===== config.mk =====
export PLATFORM = asap7
export DESIGN_NAME = fifo_write_arbiter
export DESIGN_NICKNAME = d
export VERILOG_FILES = /design/src/rtl/fifo_arb_pkg.sv /design/src/rtl/fifo_write_arbiter_rr_picker.sv /design/src/rtl/fifo_write_arbiter.sv
export SDC_FILE = /design/constraint.sdc
export NUM_CORES = 1
export LEC_CHECK = 0
export CELL_PAD_IN_SITES_DETAIL_PLACEMENT = 0
export CELL_PAD_IN_SITES_GLOBAL_PLACEMENT = 1
export CORE_ASPECT_RATIO = 0.7
export CORE_MARGIN = 2.5
export CORE_UTILIZATION = 43
export CORNER = WC
export DETAILED_ROUTE_END_ITERATION = 12
export DONT_BUFFER_PORTS = 1
export GPL_TIMING_DRIVEN = 1
export PLACE_DENSITY = 0.94
export SLEW_MARGIN = 20
export SYNTH_ARGS = -nofsm -noshare
export SYNTH_HDL_FRONTEND = slang
export SYNTH_HIERARCHICAL = 1
export SYNTH_MINIMUM_KEEP_SIZE = 0
export SYNTH_SLANG_ARGS = --single-unit

===== constraint.sdc =====
# times in ps, capacitances in fF
create_clock -name clk -period 425 [get_ports clk]
set_input_delay 0 -clock clk [delete_from_list [all_inputs] [get_ports clk]]
set_output_delay 0 -clock clk [all_outputs]
set_load 0.5 [all_outputs]

===== src/rtl/fifo_arb_pkg.sv =====
// Shared types and helpers for the FIFO write-side arbiter and its read-side companions.
package fifo_arb_pkg;

  typedef enum logic {ARB_IDLE, ARB_LOCKED} arb_state_e;

  localparam int unsigned MAX_FIFO_W = 72;

  // Width of a source-id tag; a single source still carries a 1-bit tag.
  function automatic int unsigned id_width(input int unsigned n);
    return (n <= 1) ? 1 : $clog2(n);
  endfunction

endpackage


===== src/rtl/fifo_write_arbiter_rr_picker.sv =====
// Combinational cyclic priority search: first set request at or after ptr, wrapping.
module rr_picker
  import fifo_arb_pkg::*;
#(
  parameter int unsigned N  = 4,
  parameter int unsigned IW = id_width(N)
) (
  input  logic [N-1:0]  req,
  input  logic [IW-1:0] ptr,
  output logic          found,
  output logic [IW-1:0] idx
);

  always_comb begin
    logic [IW:0] cand;
    found = 1'b0;
    idx   = '0;
    cand  = '0;
    for (int unsigned i = 0; i < N; i++) begin
      cand = {1'b0, ptr} + (IW+1)'(i);
      if (cand >= (IW+1)'(N)) cand = cand - (IW+1)'(N);
      if (!found && req[cand[IW-1:0]]) begin
        found = 1'b1;
        idx   = cand[IW-1:0];
      end
    end
  end

endmodule


===== src/rtl/fifo_write_arbiter.sv =====
// Round-robin burst arbiter sharing one FIFO write port; entries are tagged {src_id, last, data}.
module fifo_write_arbiter
  import fifo_arb_pkg::*;
#(
  parameter int unsigned NUM_REQ    = 4,
  parameter int unsigned DATA_WIDTH = 32,
  parameter int unsigned MAX_BURST  = 16,
  parameter int unsigned ID_W       = id_width(NUM_REQ),
  parameter int unsigned FIFO_W     = DATA_WIDTH + ID_W + 1
) (
  input  logic                                 clk,
  input  logic                                 rst,
  input  logic [NUM_REQ-1:0]                   req_valid,
  input  logic [NUM_REQ-1:0]                   req_last,
  input  logic [NUM_REQ-1:0][DATA_WIDTH-1:0]   req_data,
  output logic [NUM_REQ-1:0]                   req_ready,
  output logic [FIFO_W-1:0]                    fifo_wdata,
  output logic                                 fifo_wen,
  input  logic                                 fifo_wready,
  input  logic                                 fifo_werr,
  output logic                                 busy,
  output logic [ID_W-1:0]                      cur_id,
  output logic                                 err
);

  localparam int unsigned CNT_W = (MAX_BURST > 1) ? $clog2(MAX_BURST) : 1;
  localparam logic [CNT_W-1:0] LAST_BEAT = CNT_W'(MAX_BURST - 1);

  if (FIFO_W > MAX_FIFO_W) begin : g_chk_fifo_w
    $error("fifo_write_arbiter: FIFO_W=%0d exceeds %0d", FIFO_W, MAX_FIFO_W);
  end
  if (FIFO_W != DATA_WIDTH + ID_W + 1) begin : g_chk_fifo_w_sum
    $error("fifo_write_arbiter: FIFO_W must equal DATA_WIDTH+ID_W+1");
  end
  if (NUM_REQ < 1 || MAX_BURST < 1) begin : g_chk_params
    $error("fifo_write_arbiter: NUM_REQ and MAX_BURST must be >= 1");
  end

  arb_state_e        r_state;
  arb_state_e        w_state_nxt;
  logic [ID_W-1:0]   r_rr_ptr;
  logic [ID_W-1:0]   r_grant_id;
  logic [CNT_W-1:0]  r_beat_cnt;
  logic              r_err;

  logic              w_found;
  logic [ID_W-1:0]   w_pick;
  logic              w_gvalid;
  logic              w_glast;
  logic [DATA_WIDTH-1:0] w_gdata;
  logic              w_burst_end;
  logic [ID_W-1:0]   w_rr_nxt;

  rr_picker #(
    .N  (NUM_REQ),
    .IW (ID_W)
  ) u_picker (
    .req   (req_valid),
    .ptr   (r_rr_ptr),
    .found (w_found),
    .idx   (w_pick)
  );

  assign w_gvalid = req_valid[r_grant_id];
  assign w_glast  = req_last[r_grant_id];
  assign w_gdata  = req_data[r_grant_id];
  assign w_rr_nxt = (r_grant_id == ID_W'(NUM_REQ - 1)) ? '0 : r_grant_id + ID_W'(1);

  // Handshake outputs are masked by rst so nothing is written on the reset cycle.
  always_comb begin
    w_state_nxt = r_state;
    req_ready   = '0;
    fifo_wen    = 1'b0;
    w_burst_end = 1'b0;
    unique case (r_state)
      ARB_IDLE: begin
        if (w_found) w_state_nxt = ARB_LOCKED;
      end
      ARB_LOCKED: begin
        req_ready[r_grant_id] = fifo_wready & ~rst;
        fifo_wen              = w_gvalid & fifo_wready & ~rst;
        if (fifo_wen && (w_glast || r_beat_cnt == LAST_BEAT)) begin
          w_burst_end = 1'b1;
          w_state_nxt = ARB_IDLE;
        end
      end
      default: w_state_nxt = ARB_IDLE;
    endcase
  end

  always_ff @(posedge clk) begin
    if (rst) begin
      r_state    <= ARB_IDLE;
      r_rr_ptr   <= '0;
      r_grant_id <= '0;
      r_beat_cnt <= '0;
      r_err      <= 1'b0;
    end else begin
      r_state <= w_state_nxt;
      if (r_state == ARB_IDLE && w_found) r_grant_id <= w_pick;
      if (w_burst_end) begin
        r_beat_cnt <= '0;
        r_rr_ptr   <= w_rr_nxt;
      end else if (fifo_wen) begin
        r_beat_cnt <= r_beat_cnt + CNT_W'(1);
      end
      if (fifo_werr || (fifo_wen && !fifo_wready)) r_err <= 1'b1;
    end
  end

  assign fifo_wdata = {r_grant_id, w_glast, w_gdata};
  assign busy       = (r_state == ARB_LOCKED);
  assign cur_id     = r_grant_id;
  assign err        = r_err;

endmodule

==> results.tsv, run 1 <==
stage	metric	value	unit
global_routing	grt-ovfl-total	0	
synthesis	syn-num-nets	454	
power_and_ir_drop	p_leak	0.376	uW
synthesis	synth_seq_cells	10	
sta	fin_hold_ws	5.44	ps
synthesis	synth_top_area_frac	0.199	
critical_path	start_kind	register	
synthesis	synthTopCellsByCount	AO21x1 (68), AND2x2 (65), OA21x2 (36), OR2x2 (34), BUFx2 (28)	
synthesis	yosys.area_share.xor_xnor	0.0107	
synthesis	synth_simple_gate_area_share	0.369	
sta	final_max_slew_viol_count	0	
critical_path	arrival	453	ps
sta	tightestPinTransition	176	ps
layout	synthToLayoutAreaGrowth	3.12	%
synthesis	synth-async-reset-ratio	0	
synthesis	syn_avg_cell_area	0.0953	um2
detailed_routing	wl_per_cell	3.02	um
critical_path	r2r_end	r_beat_cnt[1]	
synthesis	ys_types	24	
global_routing	grt_pass1_wl	1.54	mm
place	port-buffer-count	0	
clock_tree	cts.path.max_buffers	2	
layout	finalNetCount	448	
detailed_routing	vias	2666	
job	drv_cap	0	
floorplan	core_area	66.7	um2
synthesis	seq_area_frac_synth	0.0974	
critical_path	cp-end-kind	register	
critical_path	reg2reg_from	cur_id[0]	
synthesis	synth_comb_area_leader	compound AO/OA/AOI/OAI gates	
sta	timing.fmax	2.44	GHz
power_and_ir_drop	power_density	3720	mW/mm2
sta	fin_crit	410	ps
floorplan	die_h	12.0	um
detailed_routing	wl_m4	228	um
place	gp_congestion	0.561	
sta	rsz0062_at_grt	false	
status	status	finished, final reports clean	
synthesis	yosysMostFrequentCell	AO21x1	
floorplan	initial_core_util	0.449	
hold_path	min_path_cells	3	
synthesis	syn_inst	314	
synthesis	synth_compound_area_frac	0.397	
synthesis	synth_area_leaders	AO21x1 (20%), AND2x2 (19%), OA21x2 (12%), OR2x2 (9.9%), DFFHQNx1 (9.7%)	
detailed_routing	via_per_inst	7.47	
clock_tree	cts_made_buffers	3	
clock_tree	cts_sinks	10	
detailed_routing	routed_wl	1.08	mm
sta	hold_viol	0	
sta	period_share	0.965	
synthesis	synthAdderAreaFrac	0	
synthesis	yosysWarnings	33	
layout	drive_gt1_frac	0.577	
clock_tree	cts_tree	built	
critical_path	critPathMaxFanout	10	
clock_tree	htreeDepth	1	
detailed_routing	antenna_left	0	
global_routing	grt_max_degree	49	
detailed_routing	drt-pass1-iter-count	4	
hold_path	min_from	fifo_werr	
power_and_ir_drop	peakVddDrop	0.00113	V
synthesis	synth_top_flop_cell	DFFHQNx1	
layout	fillers	353	
critical_path	r2r_slack	15	ps
sta	finalSetupTns	0	ps
detailed_routing	drt-initial-drc-count	43	
global_routing	track_usage	0.0678	
clock_tree	clock_latency	60	ps
synthesis	synth_top_area_cell	AO21x1	
clock_tree	path_clk_slew	28	ps
clock_tree	cts-root-buf	BUFx2	
floorplan	num_rows	25	
detailed_routing	wl_m3	388	um
floorplan	ios	184	
detailed_routing	drc	0	
floorplan	dieArea	179	um2
critical_path	crit_type	register to register	
critical_path	worstRegToRegCells	6	
sta	slew-limit-headroom	0.451	
place	hpwlAfterDp	937	um
sta	finalSetupViolCount	0	
detailed_routing	wl_m2	287	um
global_routing	grt_pass1_vias	2601	
hold_path	hold_class	input port to register	
hold_path	whs_endpoint	err	
synthesis	syn-cell-area	29.9	um2
sta	fin_worst_skew	6.19	ps
critical_path	crit_required	468	ps
floorplan	dieWidth	15.0	um
layout	diodes	0	
## worst max-delay path, cell delays in order, from the launching register on
cell and delay (ps):
DFFHQNx3 116, BUFx3 52, OA211x2 52, OR3x1 69
INVx3 24, AND4x1 47, OA21x2 33
## metal layers
metal  vias to the layer above  GRT usage  part of all wire
M1                        1028          -                 -
M2                        1262      0.103              0.27
M3                         264      0.107              0.36
M4                         112     0.0723              0.21
M5                           0     0.0603              0.16
M6                           0          0                 0
M7                           -          0                 0
## stage by stage
step / util / instances / power (uW) / worst slack, ps / cell area, um2
finish: 0.463 / 357 / 115 / 14.9 / 30.9
detailed placement: 0.446 / 343 / 99.3 / 19.2 / 29.8
floorplan: - / 314 / 95.9 / 22.2 / 29.9
CTS: 0.461 / 355 / 115 / 17.0 / 30.7
global placement: 0.446 / 343 / 98.6 / 23.8 / 29.8
global route: 0.463 / 357 / 120 / 0.546 / 30.9
## flip-flops by register name (all words and copies together), names as in the netlist
signal,count
r_beat_cnt,4
cur_id,2
busy,1
r_rr_ptr,2
err,1
## cells by family after synthesis
group	Yosys count
DFF	10
xor gates and xnor gates	2
and+or+nand+nor	126
buffers and inverters	54
AOI/OAI and AO/OA	122
## report_power, final
part	internal, uW	switching, uW	total (uW)
combinational	44.8	29.8	75.0
sequential	23.4	1.13	24.6
clock	7.40	7.69	15.1
## layout make-up
cell class / count / area, um2 / share of cell area
repair buffers: 21 / 1.84 / 0.0595
multi-input cells: 250 / 23.3 / 0.754
flip-flops and latches: 10 / 2.96 / 0.0959
inverters: 22 / 1.05 / 0.0340
clock buffers: 4 / 0.292 / 0.00945
well taps: 50 / 1.46 / 0.0472
## cells in the final DEF, fill, tap and decap left out, drive strengths merged
master and n:
OAI21 2, OR3 5, XNOR2 2, OA21 36
BUF 25, NOR2 6, AND4 1, AND2 65
AO21 68, AO32 1, OR4 1, OA211 9
NAND2 7, INV 22, AOI21 2, AOI211 2
AO221 2, DFFHQN 10, OR2 34, AND3 7
## what timing repair did
item / in CTS / in global routing
setup endpoints to repair: 32 / 0
hold buffers: 7 / 2
resized for setup: 4 / 0
setup buffers: 1 / 0
endpoints found under the hold margin: 9 / 2
## how the worst max path moves through the flow
stage / from / end / slack, ps
after floorplan: cur_id[1] / busy / 22
after global placement: cur_id[0] / fifo_wdata[29] / 24
after CTS: cur_id[0] / busy / 17
after global routing: cur_id[0] / r_rr_ptr[1] / 0.5
final: cur_id[0] / r_beat_cnt[1] / 15
after detailed placement: cur_id[0] / fifo_wdata[29] / 19
Note: power is estimated with default switching activity, not from simulation.
==> run 2: changes to the inputs <==
REMOVE_ABC_BUFFERS = 1   (was default)
SYNTH_HIERARCHICAL = default   (was 1)
SYNTH_MINIMUM_KEEP_SIZE = default   (was 0)
==> results.tsv, run 2 <==
stage	metric	value	unit	change
status	status	finished, final reports clean		unchanged
sta	timing.fmax	2.41	GHz	was 2.44 GHz
floorplan	die_h	11.9	um	was 12.0 um
job	drv_cap	0		unchanged
layout	final_common_cell	AO21x1		unchanged
critical_path	critPathMaxFanout	5		was 10
layout	largest_reg_flops	4		unchanged
sta	final_max_slew_viol_count	0		unchanged
sta	finalSetupViolCount	0		unchanged
hold_path	hold_class	input port to register		unchanged
global_routing	use_m2	0.114		was 0.103
detailed_routing	routed_wl	1.10	mm	was 1.08 mm
synthesis	seq_area_frac_synth	0.0987		was 0.0974
clock_tree	cts_sinks	10		unchanged
place	port-buffer-count	0		unchanged
global_routing	grt_max_degree	43		was 49
synthesis	yosysWarnings	1		was 33
clock_tree	path_clk_slew	33	ps	was 28 ps
sta	fin_worst_skew	4.03	ps	was 6.19 ps
synthesis	synthTopCellsByCount	AO21x1 (72), AND2x2 (66), OA21x2 (34), OR2x2 (33), BUFx2 (27)		was AO21x1 (68), AND2x2 (65), OA21x2 (36), OR2x2 (34), BUFx2 (28)
synthesis	synth_top_area_cell	AO21x1		unchanged
critical_path	cp-end-kind	register		unchanged
clock_tree	cts.path.max_buffers	2		unchanged
global_routing	grt-ovfl-total	0		unchanged
place	hpwlAfterDp	953	um	was 937 um
floorplan	num_rows	24		was 25
critical_path	crit_type	register to register		unchanged
floorplan	initial_core_util	0.464		was 0.449
global_routing	grt_pass1_vias	2497		was 2601
global_routing	grt_pass1_wl	1.53	mm	was 1.54 mm
clock_tree	cts_made_buffers	3		unchanged
synthesis	synth_area_leaders	AO21x1 (21%), AND2x2 (20%), OA21x2 (12%), DFFHQNx1 (9.9%), OR2x2 (9.8%)		was AO21x1 (20%), AND2x2 (19%), OA21x2 (12%), OR2x2 (9.9%), DFFHQNx1 (9.7%)
power_and_ir_drop	finalPower	109	uW	was 115 uW
clock_tree	cts_tree	built		unchanged
layout	synthToLayoutAreaGrowth	3.99	%	was 3.12%
critical_path	arrival	460	ps	was 453 ps
power_and_ir_drop	p_leak	0.378	uW	was 0.376 uW
power_and_ir_drop	peakVddDrop	0.000901	V	was 0.00113 V
global_routing	busiest_layer	M2		was M3
sta	hold_viol	0		unchanged
layout	diodes	0		unchanged
synthesis	synth-async-reset-ratio	0		unchanged
critical_path	crit_family	simple AND/OR/NAND/NOR gates		unchanged
synthesis	synth_top_flop_cell	DFFHQNx1		unchanged
detailed_routing	wl_per_cell	3.14	um	was 3.02 um
layout	multi_input_area	23.3	um2	about the same
sta	slew-limit-headroom	0.614		was 0.451
layout	final_cell_mix	AO21x1 (72), AND2x2 (66), OA21x2 (34)		was AO21x1 (68), AND2x2 (65), OA21x2 (36)
layout	post-route-util	0.483		was 0.463
layout	seq_area	2.96	um2	unchanged
floorplan	core_area	63.7	um2	was 66.7 um2
layout	finalNetCount	443		was 448
detailed_routing	via_per_inst	7.84		was 7.47
clock_tree	htreeDepth	1		unchanged
detailed_routing	drt-pass1-iter-count	3		was 4
floorplan	dieWidth	14.9	um	was 15.0 um
synthesis	synth_top_area_frac	0.213		was 0.199
critical_path	path_cells	BUFx3, NAND2x1, OA211x2, OR3x2, OR5x1, AOI21x1, BUFx2		was BUFx3, OA211x2, OR3x1, INVx3, AND4x1, OA21x2
layout	fillers	332		was 353
synthesis	syn_inst	307		was 314
detailed_routing	drt-initial-drc-count	94		was 43
critical_path	cp_slowest_cell	DFFHQNx3		unchanged
clock_tree	clock_latency	60	ps	about the same
critical_path	cp.buffers_inverters	2		unchanged
synthesis	syn-cell-area	29.6	um2	was 29.9 um2
sta	fin_ws	10.5	ps	was 14.9 ps
global_routing	gr-usage-m3	0.0948		was 0.107
sta	period_share	0.975		was 0.965
sta	tightestPinTransition	123	ps	was 176 ps
synthesis	synth_seq_cells	10		unchanged
critical_path	critPathMaxStageDelay	98	ps	was 116 ps
layout	drive_gt1_frac	0.583		was 0.577
global_routing	grt_use_m4	0.0922		was 0.0723
detailed_routing	drc	0		unchanged
floorplan	dieArea	178	um2	was 179 um2
place	place_ws	29.0	ps	was 19.2 ps
critical_path	start_kind	register		unchanged
sta	finalSetupTns	0	ps	unchanged
detailed_routing	antenna_left	0		unchanged
synthesis	yosysMostFrequentCell	AO21x1		unchanged
global_routing	track_usage	0.0697		was 0.0678
critical_path	crit_required	470	ps	was 468 ps
synthesis	syn_avg_cell_area	0.0963	um2	was 0.0953 um2
layout	max_flop_register	r_beat_cnt		unchanged
power_and_ir_drop	power_density	3540	mW/mm2	was 3720 mW/mm2
sta	rsz0062_at_grt	false		unchanged
sta	fin_crit	414	ps	was 410 ps
synthesis	ys_types	25		was 24
place	gp_congestion	0.555		was 0.561
detailed_routing	vias	2743		was 2666
floorplan	ios	184		unchanged
clock_tree	cts-root-buf	BUFx2		unchanged
run 2: cell families after synthesis:
| logic type | synth area share |
|---|---|
| flip-flops | 0.0987 |
| AO/OA/AOI/OAI | 0.409 |
| XOR/XNOR | 0.0109 |
| buffers and inverters | 0.112 |
| AND/OR/NAND/NOR | 0.369 |
run 2: area by class of cell:
class,count,share of cell area
multi-input combinational,250,0.759
sequential,10,0.0963
inverter,17,0.0275
clock buffer,4,0.0109
timing repair buffer,21,0.0612
tap,48,0.0455
run 2: worst paths after layout:
path | startpoint | end | slack [ps] | cells after the start
hold reg to reg | r_beat_cnt[3] | r_beat_cnt[3] | 97 | 2
setup / recovery | cur_id[0] | r_beat_cnt[2] | 11 | 7
setup reg to reg | cur_id[0] | r_beat_cnt[2] | 11 | 7
hold / removal | req_valid[1] | busy | 7 | 2
run 2: worst register-to-register path, delay by kind of cell, from the launching register on:
kind	cells	stage delay [ps]
simple gates	3	161
buf+inv	2	70
compound gates	2	71
flops	1	98
run 2: where the power goes:
group	total (uW)	leakage (uW)	internal, uW	switching [uW]
logic	67.0	0.345	40.3	26.4
clock network	17.1	0.00471	8.95	8.18
registers	24.5	0.0283	23.3	1.23
total	109	0.378	72.5	35.8
run 2: per-layer routing:
layer  routed length (um)  share of wire
M2                    301           0.27
M3                    338           0.31
M4                    301           0.27
M5                    156           0.14
M6                      0              0
M7                      0              0
run 2: repair_timing:
item / CTS / global route
hold buffers: 7 / 2
gates resized for setup: 6 / 1
endpoints found under the hold margin: 8 / 1
setup buffers: 0 / 3
pin swaps: 0 / 1
setup endpoints to repair: 32 / 32
run 2: through the flow:
step	hold slack (ps)	cell area [um2]	std cells
final	7.06	30.7	350
after floorplan	-8.68	27.0	277
after detailed placement	-6.99	29.3	334
after global placement	-7.05	29.3	334
after global routing	3.55	30.7	350
after CTS	0.0454	30.3	345
==> run 3: changes to the inputs <==
CORE_UTILIZATION = 41   (was 43)
PLACE_DENSITY = 0.91   (was 0.94)
REMOVE_ABC_BUFFERS = default   (was 1)
==> results.tsv, run 3 (synthesis results as in run 2) <==
stage	metric	value	unit	change
detailed_routing	via_per_inst	7.79		was 7.84
layout	largest_reg_flops	4		unchanged
floorplan	dieWidth	15.1	um	was 14.9 um
hold_path	hold_class	input port to register		unchanged
clock_tree	cts.path.max_buffers	2		unchanged
sta	finalSetupViolCount	0		unchanged
layout	finalNetCount	440		was 443
place	place_inst	336		was 334
critical_path	start_kind	register		unchanged
power_and_ir_drop	power_density	3520	mW/mm2	was 3540 mW/mm2
clock_tree	cts-root-buf	BUFx2		unchanged
layout	final_cells	349		was 350
critical_path	critPathMaxFanout	14		was 5
sta	fin_crit	415	ps	was 414 ps
detailed_routing	drt-pass1-iter-count	4		was 3
place	port-buffer-count	0		unchanged
detailed_routing	wl_per_cell	3.17	um	was 3.14 um
floorplan	dieArea	183	um2	was 178 um2
critical_path	crit_type	register to register		unchanged
clock_tree	cts_tree	built		unchanged
layout	synthToLayoutAreaGrowth	3.55	%	was 3.99%
floorplan	ios	184		unchanged
job	drv_cap	0		unchanged
global_routing	grt_pass1_vias	2630		was 2497
status	status	finished, final reports clean		unchanged
layout	fillers	361		was 332
critical_path	crit_family	simple AND/OR/NAND/NOR gates		unchanged
floorplan	die_h	12.1	um	was 11.9 um
detailed_routing	drc	0		unchanged
floorplan	core_area	68.2	um2	was 63.7 um2
sta	rsz0062_at_grt	true		was false
sta	timing.fmax	2.41	GHz	about the same
sta	slew-limit-headroom	0.416		was 0.614
layout	final_cell_mix	AO21x1 (72), AND2x2 (66), OA21x2 (34)		unchanged
synthesis	syn-num-nets	447		
critical_path	cp.buffers_inverters	1		was 2
layout	post-route-util	0.449		was 0.483
place	gp_congestion	0.569		was 0.555
critical_path	arrival	454	ps	was 460 ps
detailed_routing	vias	2718		was 2743
critical_path	cp-end-kind	register		unchanged
floorplan	num_rows	25		was 24
sta	period_share	0.978		was 0.975
power_and_ir_drop	peakVddDrop	0.00112	V	was 0.000901 V
clock_tree	path_clk_slew	32	ps	was 33 ps
sta	tightestPinTransition	187	ps	was 123 ps
sta	fin_worst_skew	4.75	ps	was 4.03 ps
critical_path	path_cells	BUFx4f, NAND2x1, OA211x2, OR3x2, OR5x1, AOI21x1		was BUFx3, NAND2x1, OA211x2, OR3x2, OR5x1, AOI21x1, BUFx2
floorplan	initial_core_util	0.434		was 0.464
layout	diodes	0		unchanged
sta	hold_viol	0		unchanged
clock_tree	htreeDepth	1		unchanged
critical_path	crit_required	464	ps	was 470 ps
clock_tree	cts_sinks	10		unchanged
critical_path	critPathMaxStageDelay	101	ps	was 98 ps
critical_path	cp_slowest_cell	DFFHQNx3		unchanged
detailed_routing	antenna_left	0		unchanged
place	hpwlAfterDp	950	um	was 953 um
global_routing	track_usage	0.0686		was 0.0697
clock_tree	clock_latency	60	ps	about the same
detailed_routing	routed_wl	1.11	mm	was 1.10 mm
layout	drive_gt1_frac	0.579		was 0.583
clock_tree	cts_made_buffers	3		unchanged
layout	final_common_cell	AO21x1		unchanged
sta	final_max_slew_viol_count	0		unchanged
global_routing	grt-ovfl-total	0		unchanged
power_and_ir_drop	p_leak	0.375	uW	was 0.378 uW
detailed_routing	drt-initial-drc-count	110		was 94
global_routing	grt_max_degree	65		was 43
layout	max_flop_register	r_beat_cnt		unchanged
global_routing	grt_pass1_wl	1.59	mm	was 1.53 mm
==> run 3: cell type report <==
| cell class | instances | area, um2 | share of cell area |
|---|---|---|---|
| multi-input combinational | 250 | 23.3 | 0.762 |
| sequential | 10 | 2.96 | 0.0967 |
| timing repair buffer | 18 | 1.69 | 0.0553 |
| tap | 50 | 1.46 | 0.0476 |
| inverter | 17 | 0.846 | 0.0276 |
| clock buffer | 4 | 0.335 | 0.0110 |
==> run 3: path summary, 6_finish.rpt <==
path,start,endpoint,slack [ps],cells past startpoint
setup / recovery,cur_id[0],r_beat_cnt[2],10,6
hold / removal,req_valid[1],cur_id[1],4,3
setup reg to reg,cur_id[0],r_beat_cnt[2],10,6
hold reg to reg,r_beat_cnt[3],r_beat_cnt[3],98,2
==> run 3: routing by layer <==
layer | GRT usage | vias to the layer above | wire, um
M1 | - | 1016 | -
M2 | 0.114 | 1314 | 306
M3 | 0.100 | 271 | 370
M4 | 0.0627 | 117 | 229
M5 | 0.0714 | 0 | 202
M6 | 0 | 0 | 0
M7 | 0 | - | 0
==> run 3: power by group <==
part	internal (uW)	total, uW	switching (uW)
Sequential	23.3	24.5	1.20
Clock	8.95	16.7	7.76
Combinational	40.3	66.6	25.9
==> run 3: worst reg2reg max path, stage by stage, from the launching register on <==
cell and delay (ps):
DFFHQNx3 101, BUFx4f 48, NAND2x1 19, OA211x2 53
OR3x2 73, OR5x1 81, AOI21x1 20
==> run 3: per-stage QoR <==
step	TNS (ps)	hold slack [ps]	power [uW]	setup WS (ps)	area (um2)
after global placement	0	-7.38	89.9	29.0	29.5
after global routing	-3.48	4.58	113	-1.83	30.6
after floorplan	0	17.2	86.7	28.7	29.6
after CTS	0	3.53	108	7.96	30.5
final	0	3.85	108	9.53	30.6
after detailed placement	0	-7.04	90.6	23.5	29.5
==> run 3: timing repair <==
action                                  in CTS  in global routing
hold buffers                                 8                  0
endpoints found under the setup margin      32                 11
pin swaps                                    0                  0
hold endpoints to repair                     8                  0
setup buffers                                1                  0
gates resized for setup                      2                  2
